<file path="src/rtl/full_subtractor_pkg.sv">
// rtl/full_subtractor_pkg.sv - shared constants for the registered ripple-borrow subtractor
package full_subtractor_pkg;
    localparam int DEFAULT_WIDTH = 1;
    localparam int LATENCY       = 1;
endpackage

</file>
<file path="src/rtl/fs_bit.sv">
// rtl/fs_bit.sv - combinational 1-bit full subtractor cell
module fs_bit (
    input  logic a,
    input  logic b,
    input  logic bin,
    output logic d,
    output logic bout
);
    assign d    = a ^ b ^ bin;
    assign bout = (~a & b) | (~(a ^ b) & bin);
endmodule

</file>
<file path="src/rtl/full_subtractor.sv">
// rtl/full_subtractor.sv - registered A - B - Bin with borrow-out; FULL_SUBTRACTOR_OVF_EN adds signed Overflow
module full_subtractor
    import full_subtractor_pkg::*;
#(
    parameter int WIDTH = DEFAULT_WIDTH
) (
    input  logic             clk,
    input  logic             rst_n,
    input  logic             in_valid,
    input  logic [WIDTH-1:0] A,
    input  logic [WIDTH-1:0] B,
    input  logic             Bin,
    output logic             out_valid,
    output logic [WIDTH-1:0] Difference,
`ifdef FULL_SUBTRACTOR_OVF_EN
    output logic             Overflow,
`endif
    output logic             Borrow
);
    logic [WIDTH:0]   w_bw;
    logic [WIDTH-1:0] w_diff;

    logic             r_valid;
    logic [WIDTH-1:0] r_diff;
    logic             r_borrow;

    assign w_bw[0] = Bin;

    genvar gi;
    generate
        for (gi = 0; gi < WIDTH; gi++) begin : g_cell
            fs_bit u_cell (
                .a    (A[gi]),
                .b    (B[gi]),
                .bin  (w_bw[gi]),
                .d    (w_diff[gi]),
                .bout (w_bw[gi+1])
            );
        end
    endgenerate

    // Results only move on accepted operands; out_valid flags the fresh ones.
    always_ff @(posedge clk) begin
        if (!rst_n) begin
            r_valid  <= 1'b0;
            r_diff   <= '0;
            r_borrow <= 1'b0;
        end else begin
            r_valid <= in_valid;
            if (in_valid) begin
                r_diff   <= w_diff;
                r_borrow <= w_bw[WIDTH];
            end
        end
    end

`ifdef FULL_SUBTRACTOR_OVF_EN
    logic r_ovf;

    always_ff @(posedge clk) begin
        if (!rst_n) begin
            r_ovf <= 1'b0;
        end else if (in_valid) begin
            r_ovf <= w_bw[WIDTH] ^ w_bw[WIDTH-1];
        end
    end

    assign Overflow = r_ovf;
`endif

    assign out_valid  = r_valid;
    assign Difference = r_diff;
    assign Borrow     = r_borrow;
endmodule

</file>
<file path="config.mk">
export PLATFORM = asap7
export DESIGN_NAME = full_subtractor
export DESIGN_NICKNAME = d
export VERILOG_FILES = /design/src/rtl/full_subtractor_pkg.sv /design/src/rtl/fs_bit.sv /design/src/rtl/full_subtractor.sv
export SDC_FILE = /design/constraint.sdc
export NUM_CORES = 1
export LEC_CHECK = 0
export BUFFER_PORTS_ARGS = -buffer_cell BUFx2_ASAP7_75t_R
export CELL_PAD_IN_SITES_DETAIL_PLACEMENT = 0
export CELL_PAD_IN_SITES_GLOBAL_PLACEMENT = 2
export CORE_AREA = 1 1 5.1 5.3
export CORNER = TC
export CTS_BUF_LIST = BUFx2_ASAP7_75t_R
export CTS_CLUSTER_DIAMETER = 8
export DETAILED_ROUTE_END_ITERATION = 10
export DIE_AREA = 0 0 6.1 6.3
export PLACE_DENSITY_LB_ADDON = 0.1
export SYNTH_ARGS = -nofsm -noshare
export SYNTH_HDL_FRONTEND = slang
export SYNTH_SLANG_ARGS = --single-unit
</file>
<file path="constraint.sdc">
# times in ps, capacitances in fF
create_clock -name clk -period 300 [get_ports clk]
set_clock_uncertainty 15 [all_clocks]
set_input_delay 0 -clock clk [delete_from_list [all_inputs] [get_ports clk]]
set_output_delay 0 -clock clk [all_outputs]
set_load 1 [all_outputs]
</file>
==> flow_summary_export.csv, run 1 <==
group,metric,value,unit
run_status,status,"finished, final reports clean",
clock_network,cts_buffers,3,
critical_path,worstPathArrival,121,ps
power_and_ir_drop,swShare,0.236,
layout,instances_no_fill,61,
timing,drv_slew,0,
clock_network,insertion_delay,34,ps
power_and_ir_drop,power_leakage,2.67,nW
power_and_ir_drop,seq_power_share,0.335,
run,cap_violations,0,
layout,area_growth,115,%
timing,setup_viol,0,
critical_path,end_kind,"output port",
layout,multi_input_comb_area,0.773,µm²
power_and_ir_drop,switching_power,9.38,µW
min_path,worstHoldStart,"rst_n",
layout,layout-drive-gt1-share,0.710,
die,die_h,6.30,µm
die,die-area,38.4,µm²
clock_network,cts.htree.levels,1,
clock_network,cts_resized,0,
layout,antenna_cells,0,
route,dr.pass1.iters,1,
route,num_vias,177,
power_and_ir_drop,p_int,30.4,µW
route,post_drt_wl_per_cell,0.721,µm
timing,period_needed,136,ps
synth,synth_cell_types,9,
route,drc,0,
timing,finalCritPeriodShare,0.452,
timing,setup_tns,0,ps
critical_path,cp.required,285,ps
die,rows,15,
placement,dp.cells,52,
global_route,grt_pass1_wl,74,µm
route,drt-initial-drc-count,0,
synth,synth-seq-cells,3,
timing,slew_headroom,0.877,
synth,ys_seq_area_frac,0.476,
clock_network,clk_pin_slew,10,ps
die,start_util,0.112,
synth,yosys_warnings,1,
global_route,grt_max_degree,6,
synth,syn_inst,14,
timing,max_freq,7370,MHz
critical_path,criticalPathCategory,"reg -> out",
synth,avgSynthCellArea,0.131,µm²
clock_network,cts_tree,"built",
die,fp.dieW,6.10,µm
die,io_pins,9,
global_route,first_global_vias,199,
layout,fill_cells,87,
clock_network,cts.sinks,3,
timing,finalHoldViolCount,0,
critical_path,startpoint_type,"flop",
timing,worst_pin_slew,39.5,ps
die,design.core.area,16.4,µm²
synth,synth_nets,21,
critical_path,path_max_fanout,2,
timing,grt_setup_unrepaired,"no",
synth,synth_area,1.84,µm²
placement,globalplace.congestion,0.470,
clock_network,cts_buffer_depth,2,
clock_network,root_buffer,"BUFx2",
timing,holdWs,5.11,ps
route,routed_wl,44,µm
route,ant_nets,0,
global_route,grt_usage,0.0183,
placement,io_buffers,8,
layout,register_area,0.875,µm²
critical_path,reg2reg_from,"Difference",
power_and_ir_drop,powerDensity,10100,mW/mm²
power_and_ir_drop,p_comb_frac,0.173,
power_and_ir_drop,p_clk_frac,0.492,
power_and_ir_drop,ir_worst_vdd,0.00109,V
global_route,grt_remaining_overflow,0,
route,avgViaCountPerCell,2.90,
layout,final_nets,39,
critical_path,crit_start,"Difference",
placement,hpwlAfterDp,34.8,µm
min_path,hp-class,"in -> reg",
-- sequential cells by signal, summed over array words and instances, names as in the netlist --
| signal | cells |
|---|---|
| Borrow | 1 |
| out_valid | 1 |
| Difference | 1 |
-- through the flow --
stage	setup slack (ps)	power (mW)	instance area [µm²]	utilization
3_3_place_gp	153	0.0194	3.30	0.201
2_1_floorplan	177	0.0165	1.84	-
5_1_grt	161	0.0416	3.95	0.241
3_5_place_dp	153	0.0194	3.30	0.201
6_report	164	0.0398	3.95	0.241
4_1_cts	164	0.0402	3.95	0.241
-- area by class of cell --
type                    count  area share
repair buffers             13       0.240
flip-flops and latches      3       0.221
well taps                  30       0.221
multi-input cells           7       0.196
clock buffers               4      0.0738
inverters                   4      0.0480
-- final timing paths --
| kind | end | cells past startpoint | slack (ps) |
|---|---|---|---|
| setup reg to reg | Difference | 3 | 167 |
| setup / recovery | Difference | 2 | 164 |
| hold reg to reg | Borrow | 2 | 62 |
| hold / removal | Borrow | 3 | 5 |
-- synth_stat cells (all sizes together) --
library cell | instances | area share
OA21 | 1 | 0.056
NAND2 | 1 | 0.048
INV | 4 | 0.10
DFFHQN | 3 | 0.48
FA | 1 | 0.11
AND2 | 2 | 0.095
NOR2 | 1 | 0.048
OA211 | 1 | 0.063
-- power by group through the flow --
stage / clock network (mW) / registers (mW) / logic (mW)
global route: 0.0209 / 0.0133 / 0.00731
global placement: 0 / 0.0136 / 0.00580
detailed placement: 0 / 0.0136 / 0.00581
CTS: 0.0198 / 0.0133 / 0.00701
finish: 0.0196 / 0.0133 / 0.00690
floorplan: 0 / 0.0135 / 0.00299
-- worst max-delay path, cell delays in order (launching register included) --
cell and delay [ps]:
DFFHQNx1 55, INVx1 12, BUFx2 19
-- cells in the final DEF, fill, tap and decap left out --
master    netlist  routed
NAND2x1         1       1
OA21x2          1       1
FAx1            1       1
DFFHQNx1        3       3
AND2x2          2       2
NOR2x1          1       1
OA211x2         1       1
INVx1           3       3
BUFx2           0      17
INVx2           1       1
-- logic make-up after synthesis --
| logic type | Yosys count | share of synthesized area |
|---|---|---|
| buffers and inverters | 4 | 0.103 |
| flip-flops | 3 | 0.476 |
| AND/OR/NAND/NOR | 4 | 0.190 |
| AO/OA/AOI/OAI | 2 | 0.119 |
| adder cells (fa/ha/maj) | 1 | 0.111 |
-- repair_timing --
| action | CTS | global route |
|---|---|---|
| hold buffers | 5 | 0 |
| setup buffers | 0 | 0 |
| setup endpoints to repair | 0 | 0 |
| hold endpoints to repair | 3 | 0 |
-- layer usage --
| metal | vias up | wire, µm | track usage |
|---|---|---|---|
| M1 | 72 | - | - |
| M2 | 84 | 13 | 0.0246 |
| M3 | 14 | 18 | 0.0277 |
| M4 | 7 | 4 | 0.00688 |
| M5 | 0 | 7 | 0.0337 |
| M6 | 0 | 0 | 0 |
| M7 | - | 0 | 0 |
(Power assumes the default switching activity.)
==> inputs of run 2 (changes only) <==
Clock period 300 ps to 140 ps, I/O delays scaled along.
==> run 2 against run 1 <==
  * Clock power up 110%
  * Critical endpoint unchanged
  * Final area is the same
  * Largest cell class unchanged
  * Sequential share of layout area did not move
==> flow_summary_export.csv, run 2 (synthesis results as in run 1) <==
group,metric,value,unit
run_status,status,"finished, final reports clean",
clock_network,cts_buffer_depth,2,
global_route,grt_usage,0.0177,
clock_network,cts_tree,"built",
critical_path,cpMaxStageDelayCell,"DFFHQNx1",
layout,final_nets,39,
global_route,grt_use_m4,0.00459,
die,rows,15,
clock_network,clk_pin_slew,10,ps
global_route,first_global_vias,204,
die,start_util,0.112,
die,design.core.area,16.4,µm²
power_and_ir_drop,power_leakage,2.67,nW
die,die-area,38.4,µm²
route,dr.pass1.iters,2,
critical_path,criticalPathCategory,"reg -> out",
timing,setup_tns,0,ps
layout,instances_no_fill,61,
timing,period_needed,136,ps
route,drc,0,
power_and_ir_drop,powerDensity,21500,mW/mm²
global_route,grt_use_m3,0.0277,
placement,globalplace.congestion,0.480,
critical_path,startpoint_type,"flop",
timing,worst_pin_slew,39.2,ps
timing,fin_ws,4.27,ps
layout,fill_cells,86,
clock_network,cts_buffers,3,
global_route,grt_pass1_wl,74,µm
layout,area_growth,115,%
die,die_h,6.30,µm
placement,dp.cells,52,
global_route,busiest_layer,"M5",
placement,hpwlAfterDp,33.8,µm
layout,final_common_cell,"BUFx2",
critical_path,end_kind,"output port",
route,ant_nets,0,
critical_path,r2r_slack,7,ps
timing,finalCritPeriodShare,0.969,
timing,drv_slew,0,
critical_path,path_max_fanout,2,
critical_path,max_stage_delay,55,ps
power_and_ir_drop,p_total,84.9,µW
die,fp.dieW,6.10,µm
timing,grt_setup_unrepaired,"no",
timing,max_freq,7370,MHz
clock_network,root_buffer,"BUFx2",
placement,pre_cts_slack,-6.89,ps
run,cap_violations,0,
route,num_vias,169,
timing,slew_headroom,0.878,
route,routed_wl,40,µm
route,drt-initial-drc-count,4,
global_route,grt_remaining_overflow,0,
critical_path,worstPathArrival,121,ps
critical_path,cp.required,125,ps
placement,io_buffers,8,
route,post_drt_wl_per_cell,0.656,µm
global_route,grt_max_degree,6,
critical_path,path_cells,"INVx1 -> BUFx2",
min_path,hp-class,"in -> reg",
die,io_pins,9,
layout,antenna_cells,0,
layout,layout-drive-gt1-share,0.710,
layout,layout_common_cells,"BUFx2, DFFHQNx1, INVx1, AND2x2",
clock_network,post-cts-setup-buffer-count,0,
timing,finalHoldViolCount,0,
clock_network,insertion_delay,34,ps
clock_network,cts_resized,0,
clock_network,cts.htree.levels,1,
power_and_ir_drop,ir_worst_vdd,0.00178,V
timing,setup_viol,0,
global_route,m2_usage,0.0236,
route,avgViaCountPerCell,2.77,
clock_network,cts.sinks,3,
clock_network,cts_hold_buf,5,
[run 2: per-stage QoR]
stage / cell area, µm² / utilization / hold slack (ps)
2_1_floorplan: 1.84 / - / -11.9
3_3_place_gp: 3.30 / 0.201 / 8.73
3_5_place_dp: 3.30 / 0.201 / 8.52
4_1_cts: 3.95 / 0.241 / 4.49
5_1_grt: 3.95 / 0.241 / 5.68
6_report: 3.95 / 0.241 / 4.75
[run 2: path summary, 6_finish.rpt]
path	startpoint	endpoint	depth (start not counted)
worst max-delay path	Difference	Difference	2
worst min-delay path	rst_n	Borrow	3
worst max register to register	Difference	Difference	3
worst min register to register	Borrow	Borrow	2
[run 2: final cells by class]
class                      count  area (µm²)  area share
multi-input combinational      7       0.773       0.196
inverter                       4       0.190      0.0480
timing repair buffer          13       0.948       0.240
sequential                     3       0.875       0.221
clock buffer                   4       0.292      0.0738
tap                           30       0.875       0.221
[run 2: per-layer routing]
metal	routed length, µm	share of wire
M2	13	0.33
M3	18	0.45
M4	3	0.075
M5	5	0.13
M6	0	0
M7	0	0
[run 2: report_power, final]
part	switching, mW	internal [mW]	total, mW
Sequential	0.000943	0.0276	0.0286
Clock	0.0132	0.0284	0.0416
Combinational	0.00553	0.00910	0.0146
Total	0.0197	0.0652	0.0849
[run 2: worst max-delay path, delay by kind of cell (launching register included)]
kind / cells / cell delay, ps
buffers and inverters: 2 / 32
flip-flops: 1 / 55
==> inputs of run 3 (changes only) <==
--- a/config.mk
+++ b/config.mk
@@ -7,4 +7,5 @@
 export LEC_CHECK = 0
 export BUFFER_PORTS_ARGS = -buffer_cell BUFx2_ASAP7_75t_R
+export CAP_MARGIN = 10
 export CELL_PAD_IN_SITES_DETAIL_PLACEMENT = 0
 export CELL_PAD_IN_SITES_GLOBAL_PLACEMENT = 2
==> constraint.sdc (replaced) <==
# times in ps, capacitances in fF
create_clock -name clk -period 140 [get_ports clk]
set_clock_uncertainty 15 [all_clocks]
set_input_delay 21 -clock clk [delete_from_list [all_inputs] [get_ports clk]]
set_output_delay 21 -clock clk [all_outputs]
set_load 1 [all_outputs]
==> run 3 against run 2 <==
  * The flow now finishes with violations (negative setup slack)
  * Via count is 1.8% lower
  * Cell count is 4.9% lower
  * Clock-buffer cell count stayed put
  * Critical path depth stayed put
  * Total power is 0.94% lower
  * Non-clock buffer count is 3 lower
  * Core utilization is 0.98 points lower
  * Critical path type unchanged
==> flow_summary_export.csv, run 3 (synthesis results as in run 1) <==
group,metric,value,unit
global_route,first_global_vias,176,
layout,layout_common_cells,"BUFx2, BUFx3, DFFHQNx1, INVx1, AND2x2",
layout,final_nets,36,
clock_network,cts.sinks,3,
global_route,grt_max_degree,6,
critical_path,cpMaxStageDelayCell,"DFFHQNx1",
layout,instances_no_fill,58,
route,dr_wl_m3,15,µm
route,dr.pass1.iters,1,
die,io_pins,9,
clock_network,insertion_delay,34,ps
critical_path,path_cells,"INVx1 -> BUFx3",
timing,worst_pin_slew,38.3,ps
route,drt-initial-drc-count,0,
clock_network,root_buffer,"BUFx2",
global_route,grt_usage,0.0165,
critical_path,criticalPathCategory,"reg -> out",
power_and_ir_drop,p_comb_frac,0.172,
timing,period_needed,150,ps
run_status,violations,"negative setup slack",
placement,io_buffers,8,
power_and_ir_drop,ir_worst_vdd,0.00255,V
min_path,hp-class,"in -> reg",
route,wl_m2,16,µm
critical_path,path_max_fanout,2,
route,routed_wl,39,µm
timing,holdWs,1.26,ps
power_and_ir_drop,power_leakage,2.66,nW
placement,dp.cells,52,
timing,setup_tns,-25.4,ps
placement,hpwlAfterDp,32.5,µm
clock_network,cts.htree.levels,1,
power_and_ir_drop,powerDensity,22200,mW/mm²
die,rows,15,
critical_path,ff2ff_path_depth,3,
layout,fill_cells,86,
critical_path,max_stage_delay,52,ps
timing,finalCritPeriodShare,1.07,
die,die-area,38.4,µm²
layout,area_growth,106,%
critical_path,worstPathArrival,114,ps
run,cap_violations,0,
power_and_ir_drop,swShare,0.226,
critical_path,cp.required,104,ps
timing,fin_ws,-10.3,ps
route,avgViaCountPerCell,2.86,
clock_network,cts_tree,"built",
min_path,min_to,"out_valid",
timing,grt_setup_unrepaired,"yes",
timing,setup_viol,3,
critical_path,reg2reg_from,"Difference",
layout,layout-drive-gt1-share,0.679,
die,die_h,6.30,µm
global_route,grt_pass1_wl,70,µm
placement,globalplace.congestion,0.466,
critical_path,path_buf_inv,2,
power_and_ir_drop,switching_power,19.0,µW
route,wl_m4,5,µm
clock_network,clk_pin_slew,10,ps
timing,max_freq,6650,MHz
layout,antenna_cells,0,
critical_path,end_kind,"output port",
route,drc,0,
power_and_ir_drop,seq_power_share,0.338,
route,ant_nets,0,
min_path,hold_depth,2,
clock_network,cts_buffer_depth,2,
critical_path,startpoint_type,"flop",
critical_path,r2r_slack,8,ps
timing,finalHoldViolCount,0,
route,post_drt_wl_per_cell,0.672,µm
timing,slew_headroom,0.880,
power_and_ir_drop,p_clk_frac,0.490,
critical_path,rr_endpoint,"Difference",
global_route,grt_remaining_overflow,0,
clock_network,cts_buffers,3,
run_status,status,"finished, violations left",
min_path,worstHoldStart,"in_valid",
route,num_vias,166,
die,start_util,0.112,
die,design.core.area,16.4,µm²
power_and_ir_drop,p_total,84.1,µW
die,fp.dieW,6.10,µm
power_and_ir_drop,p_int,65.1,µW
timing,drv_slew,0,
layout,final_common_cell,"BUFx2",
layout,utilization,0.231,
critical_path,critPathTopFamily,"flip-flops",
==> run 3: area by class of cell <==
type / instances / area (µm²) / area share
Sequential cell: 3 / 0.875 / 0.231
Timing Repair Buffer: 10 / 0.787 / 0.208
Inverter: 4 / 0.190 / 0.0500
Tap cell: 30 / 0.875 / 0.231
Multi-Input combinational cell: 7 / 0.773 / 0.204
Clock buffer: 4 / 0.292 / 0.0769
==> run 3: power groups by stage <==
stage	clock network, mW	logic [mW]	registers (mW)
floorplan	0	0.00636	0.0290
global placement	0	0.0123	0.0291
detailed placement	0	0.0123	0.0291
CTS	0.0418	0.0147	0.0284
global route	0.0440	0.0152	0.0285
finish	0.0412	0.0144	0.0284
==> run 3: how the worst max path moves through the flow <==
stage,from,endpoint,cells past startpoint
global placement,A,Difference,5
CTS,Borrow,Borrow,2
detailed placement,A,Difference,5
global route,Difference,Difference,2
finish,Difference,Difference,2
floorplan,A,Difference,4
==> run 3: stage by stage <==
| step | cell area [µm²] | setup WS [ps] |
|---|---|---|
| 3_5_place_dp | 3.30 | -21.2 |
| 5_1_grt | 3.79 | -14.8 |
| 3_3_place_gp | 3.30 | -20.8 |
| 2_1_floorplan | 1.84 | 0.143 |
| 4_1_cts | 3.79 | -10.7 |
| 6_report | 3.79 | -10.3 |
==> run 3: metal layers <==
layer  part of all wire  vias to the layer above  track usage
M7                    0                        -            0
M6                    0                        0            0
M5                0.051                        0       0.0120
M4                 0.13                        7       0.0229
M3                 0.38                       13       0.0220
M2                 0.41                       80       0.0286
M1                    -                       66            -
==> run 3: worst reg2reg max path, stage by stage, from the launching register on <==
cell and delay [ps]:
DFFHQNx1 51, BUFx3 23, NOR2x1 10, OA21x2 21
==> run 3: repair_timing <==
item	in CTS	in global routing
gates cloned	0	0
hold buffers	1	0
hold endpoints to repair	2	0
setup endpoints to repair	3	3
gates resized for setup	3	0
setup buffers	1	0
